`config.mk`:
```
export PLATFORM = asap7
export DESIGN_NAME = seven_seg_scan_capture_flat
export DESIGN_NICKNAME = d
export VERILOG_FILES = /design/src/rtl/seven_seg_scan_capture_if.sv /design/src/rtl/seven_seg_scan_capture.sv /design/src/flat_wrapper.sv
export SDC_FILE = /design/constraint.sdc
export NUM_CORES = 1
export LEC_CHECK = 0
export ABC_AREA = 0
export BUFFER_PORTS_ARGS = -buffer_cell BUFx4_ASAP7_75t_R
export CAP_MARGIN = 20
export CORE_ASPECT_RATIO = 0.6
export CORE_UTILIZATION = 43
export CORNER = WC
export CTS_CLUSTER_DIAMETER = 5
export DETAILED_ROUTE_END_ITERATION = 10
export MAX_ROUTING_LAYER = M5
export PLACE_DENSITY = 0.66
export SETUP_SLACK_MARGIN = 40.0
export SYNTH_ARGS = -nofsm -noshare
export SYNTH_HDL_FRONTEND = slang
export SYNTH_SLANG_ARGS = --single-unit
```
`constraint.sdc`:
```
# times in ps, capacitances in fF
create_clock -name clk -period 550 [get_ports clk]
set_input_delay 0 -clock clk [delete_from_list [all_inputs] [get_ports clk]]
set_output_delay 0 -clock clk [all_outputs]
set_load 0.5 [all_outputs]
```
`src/rtl/seven_seg_scan_capture_if.sv`:
```
// Seven-segment scan bus seen from the capture side.
// The display lines flow in, and the decoded display image flows back out.
interface seven_seg_scan_capture_if #(
  parameter int unsigned DIGITS = 8
);
  logic [DIGITS-1:0]   an_n;
  logic [6:0]          seg_n;
  logic                dp_n;
  logic [4*DIGITS-1:0] digits;
  logic [DIGITS-1:0]   dp;
  logic [DIGITS-1:0]   digit_valid;
  logic                frame_done;
  logic                code_error;
  logic [2:0]          err_digit;

  modport master (
    output an_n, seg_n, dp_n,
    input  digits, dp, digit_valid, frame_done, code_error, err_digit
  );

  modport slave (
    input  an_n, seg_n, dp_n,
    output digits, dp, digit_valid, frame_done, code_error, err_digit
  );
endinterface

```
`src/rtl/seven_seg_scan_capture.sv`:
```
// Multiplexed seven-segment bus monitor: synchronizes, debounces scan transitions,
// decodes stable patterns back to BCD and keeps a per-digit image of the display.
module seven_seg_scan_capture #(
  parameter int unsigned DIGITS        = 8,
  parameter int unsigned STABLE_CYCLES = 4
) (
  input  logic                    clk,
  input  logic                    rst,
  seven_seg_scan_capture_if.slave bus
);

  localparam int unsigned VW = DIGITS + 8;

  logic [VW-1:0]       sync1_q, sync1_d;
  logic [VW-1:0]       sync2_q, sync2_d;
  logic [VW-1:0]       prev_q, prev_d;
  logic [7:0]          cnt_q, cnt_d;
  logic                armed_q, armed_d;
  logic                accept;

  logic [4*DIGITS-1:0] digits_q, digits_d;
  logic [DIGITS-1:0]   dp_q, dp_d;
  logic [DIGITS-1:0]   valid_q, valid_d;
  logic [DIGITS-1:0]   seen_q, seen_d;
  logic                frame_done_q, frame_done_d;
  logic                code_error_q, code_error_d;
  logic [2:0]          err_digit_q, err_digit_d;

  logic [DIGITS-1:0]   an_act;
  logic [6:0]          seg_act;
  logic                dp_act;
  logic [3:0]          act_cnt;
  logic [2:0]          low_idx;
  logic                low_found;
  logic                dec_legal;
  logic [3:0]          dec_code;
  logic [DIGITS-1:0]   seen_next;

  // Stability filter: a pattern is accepted once, after it has held for STABLE_CYCLES synced cycles.
  always_comb begin
    sync1_d = {bus.an_n, bus.seg_n, bus.dp_n};
    sync2_d = sync1_q;
    prev_d  = sync2_q;
    cnt_d   = cnt_q;
    armed_d = armed_q;
    accept  = 1'b0;
    if (sync2_q != prev_q) begin
      cnt_d   = '0;
      armed_d = 1'b1;
    end else begin
      if (cnt_q != 8'hFF) begin
        cnt_d = cnt_q + 8'd1;
      end
      if (armed_q && (cnt_d == 8'(STABLE_CYCLES - 1))) begin
        accept  = 1'b1;
        armed_d = 1'b0;
      end
    end
  end

  assign an_act  = ~sync2_q[VW-1:8];
  assign seg_act = ~sync2_q[7:1];
  assign dp_act  = ~sync2_q[0];

  always_comb begin
    act_cnt   = '0;
    low_idx   = '0;
    low_found = 1'b0;
    for (int unsigned i = 0; i < DIGITS; i++) begin
      if (an_act[i]) begin
        act_cnt = act_cnt + 4'd1;
        if (!low_found) begin
          low_idx   = 3'(i);
          low_found = 1'b1;
        end
      end
    end
  end

  always_comb begin
    dec_legal = 1'b1;
    dec_code  = 4'hF;
    case (seg_act)
      7'b1111110: dec_code = 4'd0;
      7'b0110000: dec_code = 4'd1;
      7'b1101101: dec_code = 4'd2;
      7'b1111001: dec_code = 4'd3;
      7'b0110011: dec_code = 4'd4;
      7'b1011011: dec_code = 4'd5;
      7'b0011111: dec_code = 4'd6;
      7'b1110000: dec_code = 4'd7;
      7'b1111111: dec_code = 4'd8;
      7'b1110011: dec_code = 4'd9;
      7'b0000001: dec_code = 4'd10;
      7'b0000000: dec_code = 4'hF;
      default:    dec_legal = 1'b0;
    endcase
  end

  // An illegal pattern still marks the digit as scanned, so a bad last digit completes the frame.
  always_comb begin
    digits_d     = digits_q;
    dp_d         = dp_q;
    valid_d      = valid_q;
    seen_d       = seen_q;
    frame_done_d = 1'b0;
    code_error_d = 1'b0;
    err_digit_d  = err_digit_q;
    seen_next    = seen_q | an_act;
    if (accept && (act_cnt > 4'd1)) begin
      code_error_d = 1'b1;
      err_digit_d  = low_idx;
    end else if (accept && (act_cnt == 4'd1)) begin
      for (int unsigned i = 0; i < DIGITS; i++) begin
        if (an_act[i]) begin
          if (dec_legal) begin
            digits_d[4*i +: 4] = dec_code;
            dp_d[i]            = dp_act;
            valid_d[i]         = 1'b1;
          end else begin
            valid_d[i]         = 1'b0;
          end
        end
      end
      if (!dec_legal) begin
        code_error_d = 1'b1;
        err_digit_d  = low_idx;
      end
      if (&seen_next) begin
        frame_done_d = 1'b1;
        seen_d       = '0;
      end else begin
        seen_d       = seen_next;
      end
    end
  end

  always_ff @(posedge clk) begin
    if (rst) begin
      sync1_q      <= '1;
      sync2_q      <= '1;
      prev_q       <= '1;
      cnt_q        <= '0;
      armed_q      <= 1'b0;
      digits_q     <= '1;
      dp_q         <= '0;
      valid_q      <= '0;
      seen_q       <= '0;
      frame_done_q <= 1'b0;
      code_error_q <= 1'b0;
      err_digit_q  <= '0;
    end else begin
      sync1_q      <= sync1_d;
      sync2_q      <= sync2_d;
      prev_q       <= prev_d;
      cnt_q        <= cnt_d;
      armed_q      <= armed_d;
      digits_q     <= digits_d;
      dp_q         <= dp_d;
      valid_q      <= valid_d;
      seen_q       <= seen_d;
      frame_done_q <= frame_done_d;
      code_error_q <= code_error_d;
      err_digit_q  <= err_digit_d;
    end
  end

  assign bus.digits      = digits_q;
  assign bus.dp          = dp_q;
  assign bus.digit_valid = valid_q;
  assign bus.frame_done  = frame_done_q;
  assign bus.code_error  = code_error_q;
  assign bus.err_digit   = err_digit_q;

endmodule

```
`src/flat_wrapper.sv`:
```
// flat-port wrapper written by rule: the top's interface ports become plain ports
module seven_seg_scan_capture_flat 
#(
  parameter int unsigned DIGITS        = 8,
  parameter int unsigned STABLE_CYCLES = 4
)
  (clk, rst, bus_an_n, bus_seg_n, bus_dp_n, bus_digits, bus_dp, bus_digit_valid, bus_frame_done, bus_code_error, bus_err_digit);
  seven_seg_scan_capture_if #(.DIGITS(DIGITS)) bus_i ();
  input  logic clk;
  input  logic rst;
  input wire logic [$bits(bus_i.an_n)-1:0] bus_an_n;
  input wire logic [$bits(bus_i.seg_n)-1:0] bus_seg_n;
  input wire logic [$bits(bus_i.dp_n)-1:0] bus_dp_n;
  output wire logic [$bits(bus_i.digits)-1:0] bus_digits;
  output wire logic [$bits(bus_i.dp)-1:0] bus_dp;
  output wire logic [$bits(bus_i.digit_valid)-1:0] bus_digit_valid;
  output wire logic [$bits(bus_i.frame_done)-1:0] bus_frame_done;
  output wire logic [$bits(bus_i.code_error)-1:0] bus_code_error;
  output wire logic [$bits(bus_i.err_digit)-1:0] bus_err_digit;
  assign bus_i.an_n = bus_an_n;
  assign bus_i.seg_n = bus_seg_n;
  assign bus_i.dp_n = bus_dp_n;
  assign bus_digits = bus_i.digits;
  assign bus_dp = bus_i.dp;
  assign bus_digit_valid = bus_i.digit_valid;
  assign bus_frame_done = bus_i.frame_done;
  assign bus_code_error = bus_i.code_error;
  assign bus_err_digit = bus_i.err_digit;
  seven_seg_scan_capture #(.DIGITS(DIGITS), .STABLE_CYCLES(STABLE_CYCLES)) u_core (.clk(clk), .rst(rst), .bus(bus_i));
endmodule
```
==> results.toml, run 1 <==
[run_status]
outcome = "finished, violations left"
violations = "negative setup slack"

[synthesis]
synth_area_per_cell_um2 = 0.138
synth_flop_cell = "DFFHQNx1"
synth_top_area_share_pct = 43.3
async_flop_share_pct = 0
seq_area_frac_synth_pct = 43.3
post-synth-top-count-cell = "DFFHQNx1"
ys_ff_latch = 118
ys_top_cells_by_area = "DFFHQNx1, AOI22x1, NAND2x1"
syn_nets = 593
ys_types = 39
synthCells = 575
netlist_top_cells_count = "DFFHQNx1, INVx1, NAND2x1, AOI22x1, AO21x1"
ys_warn_count = 1
synth_area_um2 = 79.5
synth.largest_area_cell = "DFFHQNx1"

[die]
die_x_um = 19.6
initial_core_util_pct = 44.3
dieArea_um2 = 245
die_h_um = 12.5
rows = 38
io_pins = 71
coreArea_um2 = 180

[power_and_ir_drop]
power_density_nw_per_um2 = 5030
power_w = 0.000537
p_leak_nw = 1510
irDropWorstVdd_uv = 2260

[sta]
finalCriticalPeriod_ps = 566
relSlewSlack_pct = 32.6
fin_crit_sh_pct = 103
max_slew.worst_pin.slew_ps = 216
setup_ws_ps = -16.4
rsz0062_at_grt = "true"
skew_ps = 12.0
fmax_mhz = 1770
setup_violations = 53
maxSlewViolCount = 0
hold_violations = 0

[layout]
drive_gt1_share_pct = 45.7
antenna_cells = 0
num-nets-final = 801
stdcell_area_um2 = 107
areaGrowthSynthToFinish_pct = 34.3

[cts]
clk_latency_ps = 128
cts_tree = "built"
clockBufferDepth = 2
clock-sinks = 118
clkTransAtPathRegs_ps = 24
htree_levels = 4
cts_root_buf = "BUFx4"
numCtsBuffers = 17

[grt]
gr-total-overflow = 0
grt_max_degree = 33
grt_pass1_vias = 5496
grt_usage_pct = 11.6
grt_pass1_wl_um = 2740

[setup_path]
crit_type = "reg -> reg"
regToRegSetupSlack_ps = -16
r2r-end = "u_core.bus.digits[23]"
cp_data_arrival_time_ps = 662
worstPathMaxFanout = 8
critPathMostFrequentCell = "XNOR2x2"
crit_path_end_kind = "register"
crit_chain = "BUFx3 > BUFx6f > XNOR2x2 > XNOR2x2 > XNOR2x2 > XNOR2x2 > OR3x1 > BUFx6f > OA31x2 > AOI22x1"
critPathSlowestCell = "DFFHQNx1"
rr_startpoint = "u_core.prev_d[8]"
critical-path-max-stage-delay_ps = 87
crit_path_start_kind = "register"
ff2ff_path_depth = 10
required_ps = 646

[min_path]
hp-start = "rst"
min_to = "u_core.bus.dp[4]"
holdPathStages = 6
hold_path.class = "in -> reg"

[placement]
hpwl_um = 1210
gp_congestion = 0.612
place_area_um2 = 90.7
port_buffers = 70

[route]
firstDrtPassIters = 4
via_per_inst = 6.82
drtIter0Drc = 155
drtAntennaViolNets = 0
vias = 5945
drc = 0
wl_per_cell_um = 1.97
wl_um = 1720

[job]
maxCapViolCount = 0
-- worst max path at each step --
| stage | slack, ps | to | cells after the start | from |
|---|---|---|---|---|
| 6_report | -16 | u_core.bus.digits[23] | 10 | u_core.prev_d[8] |
| 5_1_grt | -33 | u_core.bus.digits[27] | 11 | u_core.prev_d[8] |
| 4_1_cts | -9 | u_core.bus.digits[11] | 10 | u_core.prev_d[8] |
| 3_5_place_dp | -9 | u_core.bus.digits[28] | 9 | u_core.prev_d[2] |
| 3_3_place_gp | -6 | u_core.bus.digits[29] | 9 | u_core.prev_d[2] |
| 2_1_floorplan | -20 | u_core.bus.digit_valid[6] | 11 | u_core.prev_d[2] |
-- stage by stage --
| step | setup TNS (ps) | cells | setup WS [ps] | hold WS (ps) | utilization, % |
|---|---|---|---|---|---|
| floorplan | -485 | 575 | -20.0 | 16.4 | - |
| global placement | -17.1 | 748 | -6.12 | 44.9 | 50.5 |
| detailed placement | -56.7 | 748 | -8.52 | 46.2 | 50.5 |
| CTS | -179 | 869 | -8.71 | 6.42 | 59.1 |
| global route | -1417 | 872 | -32.8 | 8.71 | 59.5 |
| finish | -522 | 872 | -16.4 | 12.4 | 59.5 |
-- worst max-delay path, delay by kind of cell (launching register included) --
kind            cells  cell delay, ps
xor+xnor            4             212
buf+inv             3             100
flops               1              87
simple gates        1              52
compound gates      2              79
-- what timing repair did --
item                                    in CTS  in global routing
endpoints found under the setup margin      61                 63
hold buffers                                68                  0
endpoints found under the hold margin       26                  0
pin swaps                                   21                 25
setup buffers                               21                  3
resized for setup                           29                 14
cloned                                       0                  0
-- kinds of logic after synthesis --
| group | after synthesis | synth area share, % |
|---|---|---|
| simple gates | 187 | 23.0 |
| compound gates | 122 | 19.2 |
| buf+inv | 120 | 8.96 |
| flops | 118 | 43.3 |
| xor+xnor | 26 | 5.28 |
| fa+ha+maj | 2 | 0.330 |
-- cells in the final DEF, fill, tap and decap left out, types with 8 or more instances in the layout --
cell,count
DFFHQNx1,118
BUFx2,117
INVx1,77
BUFx4,71
NAND2x1,39
AOI22x1,31
AO21x1,28
AOI21x1,22
BUFx3,21
AND4x1,20
BUFx6f,20
OR3x1,19
NOR2x1,18
AND2x2,17
BUFx10,17
XOR2x2,16
OR2x2,16
OR5x1,15
OR4x1,13
OA21x2,11
AND3x1,9
XNOR2x2,8
OA211x2,8
OA31x2,8
-- state kept, by name (all words and copies together), names as in the netlist --
register                cells
u_core.armed_q              1
u_core.bus.code_error       1
u_core.bus.digit_valid      8
u_core.bus.digits          32
u_core.bus.dp               8
u_core.bus.err_digit        3
u_core.bus.frame_done       1
u_core.cnt_q                8
u_core.prev_d              16
u_core.prev_q              16
u_core.seen_q               8
u_core.sync1_q             16
-- per-layer routing --
layer	wire length (um)	vias to the layer above	global-route usage (%)
M1	-	2370	-
M2	769	3170	22.1
M3	733	354	15.5
M4	172	51	3.53
M5	44	0	2.36
M6	0	0	-
M7	0	-	-
-- report_power, final --
group          internal (W)  total [W]  switching (W)
Combinational     0.0000289  0.0000591      0.0000292
Sequential         0.000203   0.000205     0.00000219
Clock              0.000175   0.000272      0.0000970
Total              0.000407   0.000537       0.000128
-- final cells by class --
type                       instances  area (um^2)
fill                             843         72.7
multi-input combinational        337         38.4
sequential                       118         34.4
timing repair buffer             229         20.7
clock buffer                      23         5.44
inverter                          80         3.56
tap                               76         2.22
clock inverter                     9         2.06
(Power assumes the default switching activity.)
==> run 2, diff against run 1 <==
--- a/config.mk
+++ b/config.mk
@@ -13,6 +13,7 @@
 export CORNER = WC
 export CTS_CLUSTER_DIAMETER = 5
 export DETAILED_ROUTE_END_ITERATION = 10
+export HOLD_SLACK_MARGIN = 15.0
 export MAX_ROUTING_LAYER = M5
 export PLACE_DENSITY = 0.66
 export SETUP_SLACK_MARGIN = 40.0
==> run 2 against run 1 <==
Effect of this change: the run still ends with negative setup slack unresolved; cell area increased by 0.48%; non-clock buffer count increased by 7; critical path depth unchanged; critical endpoint is now u_core.bus.digits[11]; highest routed layer unchanged.
==> results.toml, run 2 (synthesis gave the netlist of run 1 again) <==
[layout]
multi_input_area_um2 = 38.4
final_common_cell = "BUFx2"
utilization_pct = 59.8
drive_gt1_share_pct = 46.2
stdcell_area_um2 = 107
antenna_cells = 0
n_fill_cell = 843
num-nets-final = 808
areaGrowthSynthToFinish_pct = 34.9
regArea_um2 = 34.4
largest_reg_flops = 32
layout.cells.non_filler = 879
final_cell_mix = "BUFx2, DFFHQNx1, INVx1"

[placement]
port_buffers = 70
dp_cells = 748
place_area_um2 = 90.7
gp_congestion = 0.612
hpwl_um = 1210

[sta]
relSlewSlack_pct = 31.7
hold_violations = 0
setup_violations = 52
skew_ps = 11.9
maxSlewViolCount = 0
fin_crit_sh_pct = 103
rsz0062_at_grt = "true"
setup_ws_ps = -15.9
fmax_mhz = 1770
max_slew.worst_pin.slew_ps = 219
finalCriticalPeriod_ps = 566

[setup_path]
cp_top_family = "XOR/XNOR gates"
critical-path-max-stage-delay_ps = 87
crit_chain = "BUFx3 > BUFx6f > XNOR2x2 > XNOR2x2 > XNOR2x2 > XNOR2x2 > OR3x1 > BUFx6f > OA31x2 > AOI22x1"
crit_path_end_kind = "register"
crit_cells = 10
critPathMostFrequentCell = "XNOR2x2"
required_ps = 645
cp_data_arrival_time_ps = 661
ff2ff_path_depth = 10
critPathSlowestCell = "DFFHQNx1"
worstPathMaxFanout = 8
crit_type = "reg -> reg"
path_buf_inv = 3
crit_path_start_kind = "register"

[cts]
clock-sinks = 118
clockBufferDepth = 2
htree_levels = 4
cts_root_buf = "BUFx4"
clkTransAtPathRegs_ps = 24
cts_tree = "built"
numCtsBuffers = 17
clk_latency_ps = 128

[grt]
gr-usage-m3_pct = 15.5
grt_pass1_wl_um = 2740
grt_usage_pct = 11.6
gr-total-overflow = 0
grt_pass1_vias = 5494
grt_max_degree = 33
m2_usage_pct = 22.1
grt-busiest-layer = "M2"
grtUsagem4_pct = 3.53

[die]
initial_core_util_pct = 44.3
dieArea_um2 = 245
die_h_um = 12.5
coreArea_um2 = 180
rows = 38
die_x_um = 19.6
io_pins = 71

[route]
vias = 6018
wl_um = 1740
via_per_inst = 6.85
wl_per_cell_um = 1.97
drtIter0Drc = 140
drtAntennaViolNets = 0
firstDrtPassIters = 4
drc = 0

[job]
maxCapViolCount = 0

[min_path]
holdPathStages = 6
hold_path.class = "in -> reg"

[run_status]
violations = "negative setup slack"
outcome = "finished, violations left"

[power_and_ir_drop]
power_density_nw_per_um2 = 5010
p_leak_nw = 1510
irDropWorstVdd_uv = 2260
==> run 2: changes by cell type in the layout (fill, tap and decap cells not counted), sizes merged <==
cell	delta
BUF	+7
==> run 2: final timing paths <==
| kind | from | end | slack, ps |
|---|---|---|---|
| max reg2reg | u_core.prev_d[8] | u_core.bus.digits[11] | -16 |
| max | u_core.prev_d[8] | u_core.bus.digits[11] | -16 |
| min | bus_an_n[6] | u_core.sync1_q[14] | 20 |
| min reg2reg | u_core.sync1_q[4] | u_core.prev_d[4] | 62 |
==> run 2: report_power, final <==
| group | switching [W] | internal [W] | total, W | leakage, nW |
|---|---|---|---|---|
| Combinational | 0.0000294 | 0.0000294 | 0.0000598 | 1020 |
| Clock | 0.0000970 | 0.000175 | 0.000272 | 132 |
| Sequential | 0.00000219 | 0.000203 | 0.000205 | 362 |
==> run 2: worst register-to-register path, stage by stage (launching register included) <==
cell and delay [ps]:
DFFHQNx1 87, BUFx3 39, BUFx6f 26, XNOR2x2 42, XNOR2x2 55, XNOR2x2 47, XNOR2x2 69, OR3x1 53
BUFx6f 35, OA31x2 51, AOI22x1 30
==> run 2: layout make-up <==
cell class / count / share of cell area, %
repair buffers: 236 / 19.8
well taps: 76 / 2.06
clock inverters: 9 / 1.92
inverters: 80 / 3.31
clock buffers: 23 / 5.07
flip-flops and latches: 118 / 32.1
multi-input cells: 337 / 35.8
==> run 2: what timing repair did <==
item                                    CTS  global route
resized for setup                        29            14
setup buffers                            21             3
endpoints found under the hold margin    37             7
hold buffers                             68             7
pin swaps                                21            25
endpoints found under the setup margin   61            63
cloned                                    0             0
==> run 2: per-stage QoR <==
| stage | power (W) | hold slack [ps] | setup TNS (ps) | setup WS, ps |
|---|---|---|---|---|
| 2_1_floorplan | 0.000249 | 16.4 | -485 | -20.0 |
| 3_3_place_gp | 0.000259 | 44.9 | -17.1 | -6.12 |
| 3_5_place_dp | 0.000260 | 46.2 | -56.7 | -8.52 |
| 4_1_cts | 0.000536 | 15.4 | -179 | -8.70 |
| 5_1_grt | 0.000549 | 15.6 | -1415 | -32.6 |
| 6_report | 0.000538 | 19.6 | -500 | -15.9 |
==> run 2: routing by layer <==
metal / vias to the layer above / wire, um
M4: 65 / 169
M3: 349 / 737
M6: 0 / 0
M7: - / 0
M5: 0 / 47
M2: 3220 / 780
M1: 2384 / -
==> run 3, diff against run 2 <==
--- a/config.mk
+++ b/config.mk
@@ -8,14 +8,16 @@
 export ABC_AREA = 0
 export BUFFER_PORTS_ARGS = -buffer_cell BUFx4_ASAP7_75t_R
 export CAP_MARGIN = 20
+export CELL_PAD_IN_SITES_DETAIL_PLACEMENT = 1
+export CELL_PAD_IN_SITES_GLOBAL_PLACEMENT = 2
 export CORE_ASPECT_RATIO = 0.6
-export CORE_UTILIZATION = 43
+export CORE_UTILIZATION = 36
 export CORNER = WC
 export CTS_CLUSTER_DIAMETER = 5
 export DETAILED_ROUTE_END_ITERATION = 10
 export HOLD_SLACK_MARGIN = 15.0
 export MAX_ROUTING_LAYER = M5
-export PLACE_DENSITY = 0.66
+export PLACE_DENSITY_LB_ADDON = 0.1
 export SETUP_SLACK_MARGIN = 40.0
 export SYNTH_ARGS = -nofsm -noshare
 export SYNTH_HDL_FRONTEND = slang
==> run 3 against run 2 <==
Effect of this change: global-route usage down 0.62 points; critical path depth down 1; non-clock buffer count is 14 lower; worst hold slack improved by 2.9 ps; largest power group unchanged; setup slack gained 18 ps; cell area decreased by 0.95%; critical path type unchanged; the run now ends clean; first-iteration DRC count decreased by 18%.
==> results.toml, run 3 (synthesis gave the netlist of run 1 again) <==
[power_and_ir_drop]
power_density_nw_per_um2 = 5350
netSwitchingPower_w = 0.000123
power.clock.fraction_pct = 52.9
p_sw_share_pct = 21.7
irDropWorstVdd_uv = 2590
p_leak_nw = 1490
seq_power_share_pct = 36.1
cellInternalPower_w = 0.000444
power_w = 0.000568
combPwrFrac_pct = 11.0

[route]
m4_length_um = 132
wirelength_m2_um = 923
drc = 0
drtAntennaViolNets = 0
wl_m3_um = 851
firstDrtPassIters = 4
wl_um = 1950
drtIter0Drc = 115
wl_per_cell_um = 2.23
via_per_inst = 6.72
vias = 5867

[min_path]
hp-start = "bus_an_n[7]"
hold_path.class = "in -> reg"

[cts]
cts_root_buf = "BUFx4"
clock-sinks = 118
cts_tree = "built"
clk_latency_ps = 124
clockBufferDepth = 2
numCtsBuffers = 17
clkTransAtPathRegs_ps = 23
htree_levels = 4

[layout]
utilization_pct = 49.0
final_common_cell = "BUFx2"
largest_reg_flops = 32
num-nets-final = 795
areaGrowthSynthToFinish_pct = 33.6
final_cell_mix = "BUFx2, DFFHQNx1, INVx1"
n_fill_cell = 1383
drive_gt1_share_pct = 45.2
antenna_cells = 0

[sta]
relSlewSlack_pct = 27.5
rsz0062_at_grt = "true"
finalCriticalPeriod_ps = 548
setup_violations = 0
fmax_mhz = 1830
maxSlewViolCount = 0
max_slew.worst_pin.slew_ps = 232
skew_ps = 8.36
fin_crit_sh_pct = 99.6
hold_violations = 0

[die]
io_pins = 71
coreArea_um2 = 217
initial_core_util_pct = 36.7
die_h_um = 13.5
rows = 42
die_x_um = 21.2
dieArea_um2 = 286

[setup_path]
ff2ff_path_depth = 9
required_ps = 657
worstSetupStartpoint = "u_core.prev_d[8]"
cp_data_arrival_time_ps = 655
r2r-end = "u_core.bus.digits[25]"
rr_startpoint = "u_core.prev_d[8]"
crit_path_start_kind = "register"
worstPathMaxFanout = 7
endpoint = "u_core.bus.digits[25]"
regToRegSetupSlack_ps = 2
crit_type = "reg -> reg"
crit_path_end_kind = "register"

[grt]
grt_pass1_wl_um = 3000
grt_pass1_vias = 5722
grt_usage_pct = 11.0
gr-total-overflow = 0
grt_max_degree = 32

[placement]
port_buffers = 70
hpwl_um = 1370
gp_congestion = 0.639

[run_status]
outcome = "completed"

[job]
maxCapViolCount = 0
run 3: changes by cell type in the layout (fill, tap and decap cells not counted), sizes merged:
cell | previous run | this run
INV | 84 | 83
CKINVDC | 5 | 2
AND2 | 18 | 19
BUF | 259 | 248
run 3: metrics by stage:
stage               area, um^2  instances  TNS, ps  setup slack (ps)  hold slack (ps)
finish                     106        873        0              2.06             22.6
floorplan                 79.6        575     -485             -20.0             16.4
detailed placement        90.5        749     -363             -14.6             44.1
global placement          90.5        749    -82.9             -5.20             45.7
global route               106        873     -338             -14.4             15.6
CTS                        105        861    -17.2             -3.98             15.9
run 3: final cells by class:
class	instances	area [um^2]	share of cell area, %
Timing Repair Buffer	222	19.9	18.7
Clock inverter	5	0.962	0.905
Tap cell	84	2.45	2.30
Sequential cell	118	34.4	32.4
Multi-Input combinational cell	338	38.4	36.1
Clock buffer	26	6.66	6.27
Inverter	80	3.56	3.35
run 3: metal layers:
layer	part of all wire [%]	track usage (%)
M2	47	21.1
M3	44	15.0
M4	6.8	3.17
M5	2.0	1.92
M6	0	-
M7	0	-
run 3: worst max-delay path, cell delays in order (launching register included):
cell	delay (ps)
DFFHQNx1	86
XOR2x2	47
OR4x1	59
OR5x1	74
OR4x2	96
BUFx6f	38
NOR2x2	20
AND4x1	53
BUFx6f	36
AOI22x1	18
run 3: how the worst min path moves through the flow:
stage	endpoint	slack (ps)	cells after the start
after floorplan	u_core.sync1_q[0]	16	1
after global placement	u_core.bus.digit_valid[7]	46	2
after detailed placement	u_core.bus.digit_valid[7]	44	2
after CTS	u_core.sync1_q[15]	16	6
after global routing	u_core.sync1_q[4]	16	6
final	u_core.sync1_q[15]	23	6
run 3: repair_timing:
action                                 CTS  global route
gates cloned                             1             2
gates resized for setup                 15            22
setup endpoints to repair               61            61
endpoints found under the hold margin   38             0
setup buffers                           11            10
hold buffers                            69             0
pin swaps                               26            22
run 3: power groups by stage:
| stage | registers [W] | logic, W | clock network [W] |
|---|---|---|---|
| 5_1_grt | 0.000205 | 0.0000652 | 0.000311 |
| 3_3_place_gp | 0.000212 | 0.0000490 | 0 |
| 6_report | 0.000205 | 0.0000624 | 0.000301 |
| 3_5_place_dp | 0.000212 | 0.0000493 | 0 |
| 4_1_cts | 0.000205 | 0.0000584 | 0.000304 |
| 2_1_floorplan | 0.000211 | 0.0000376 | 0 |
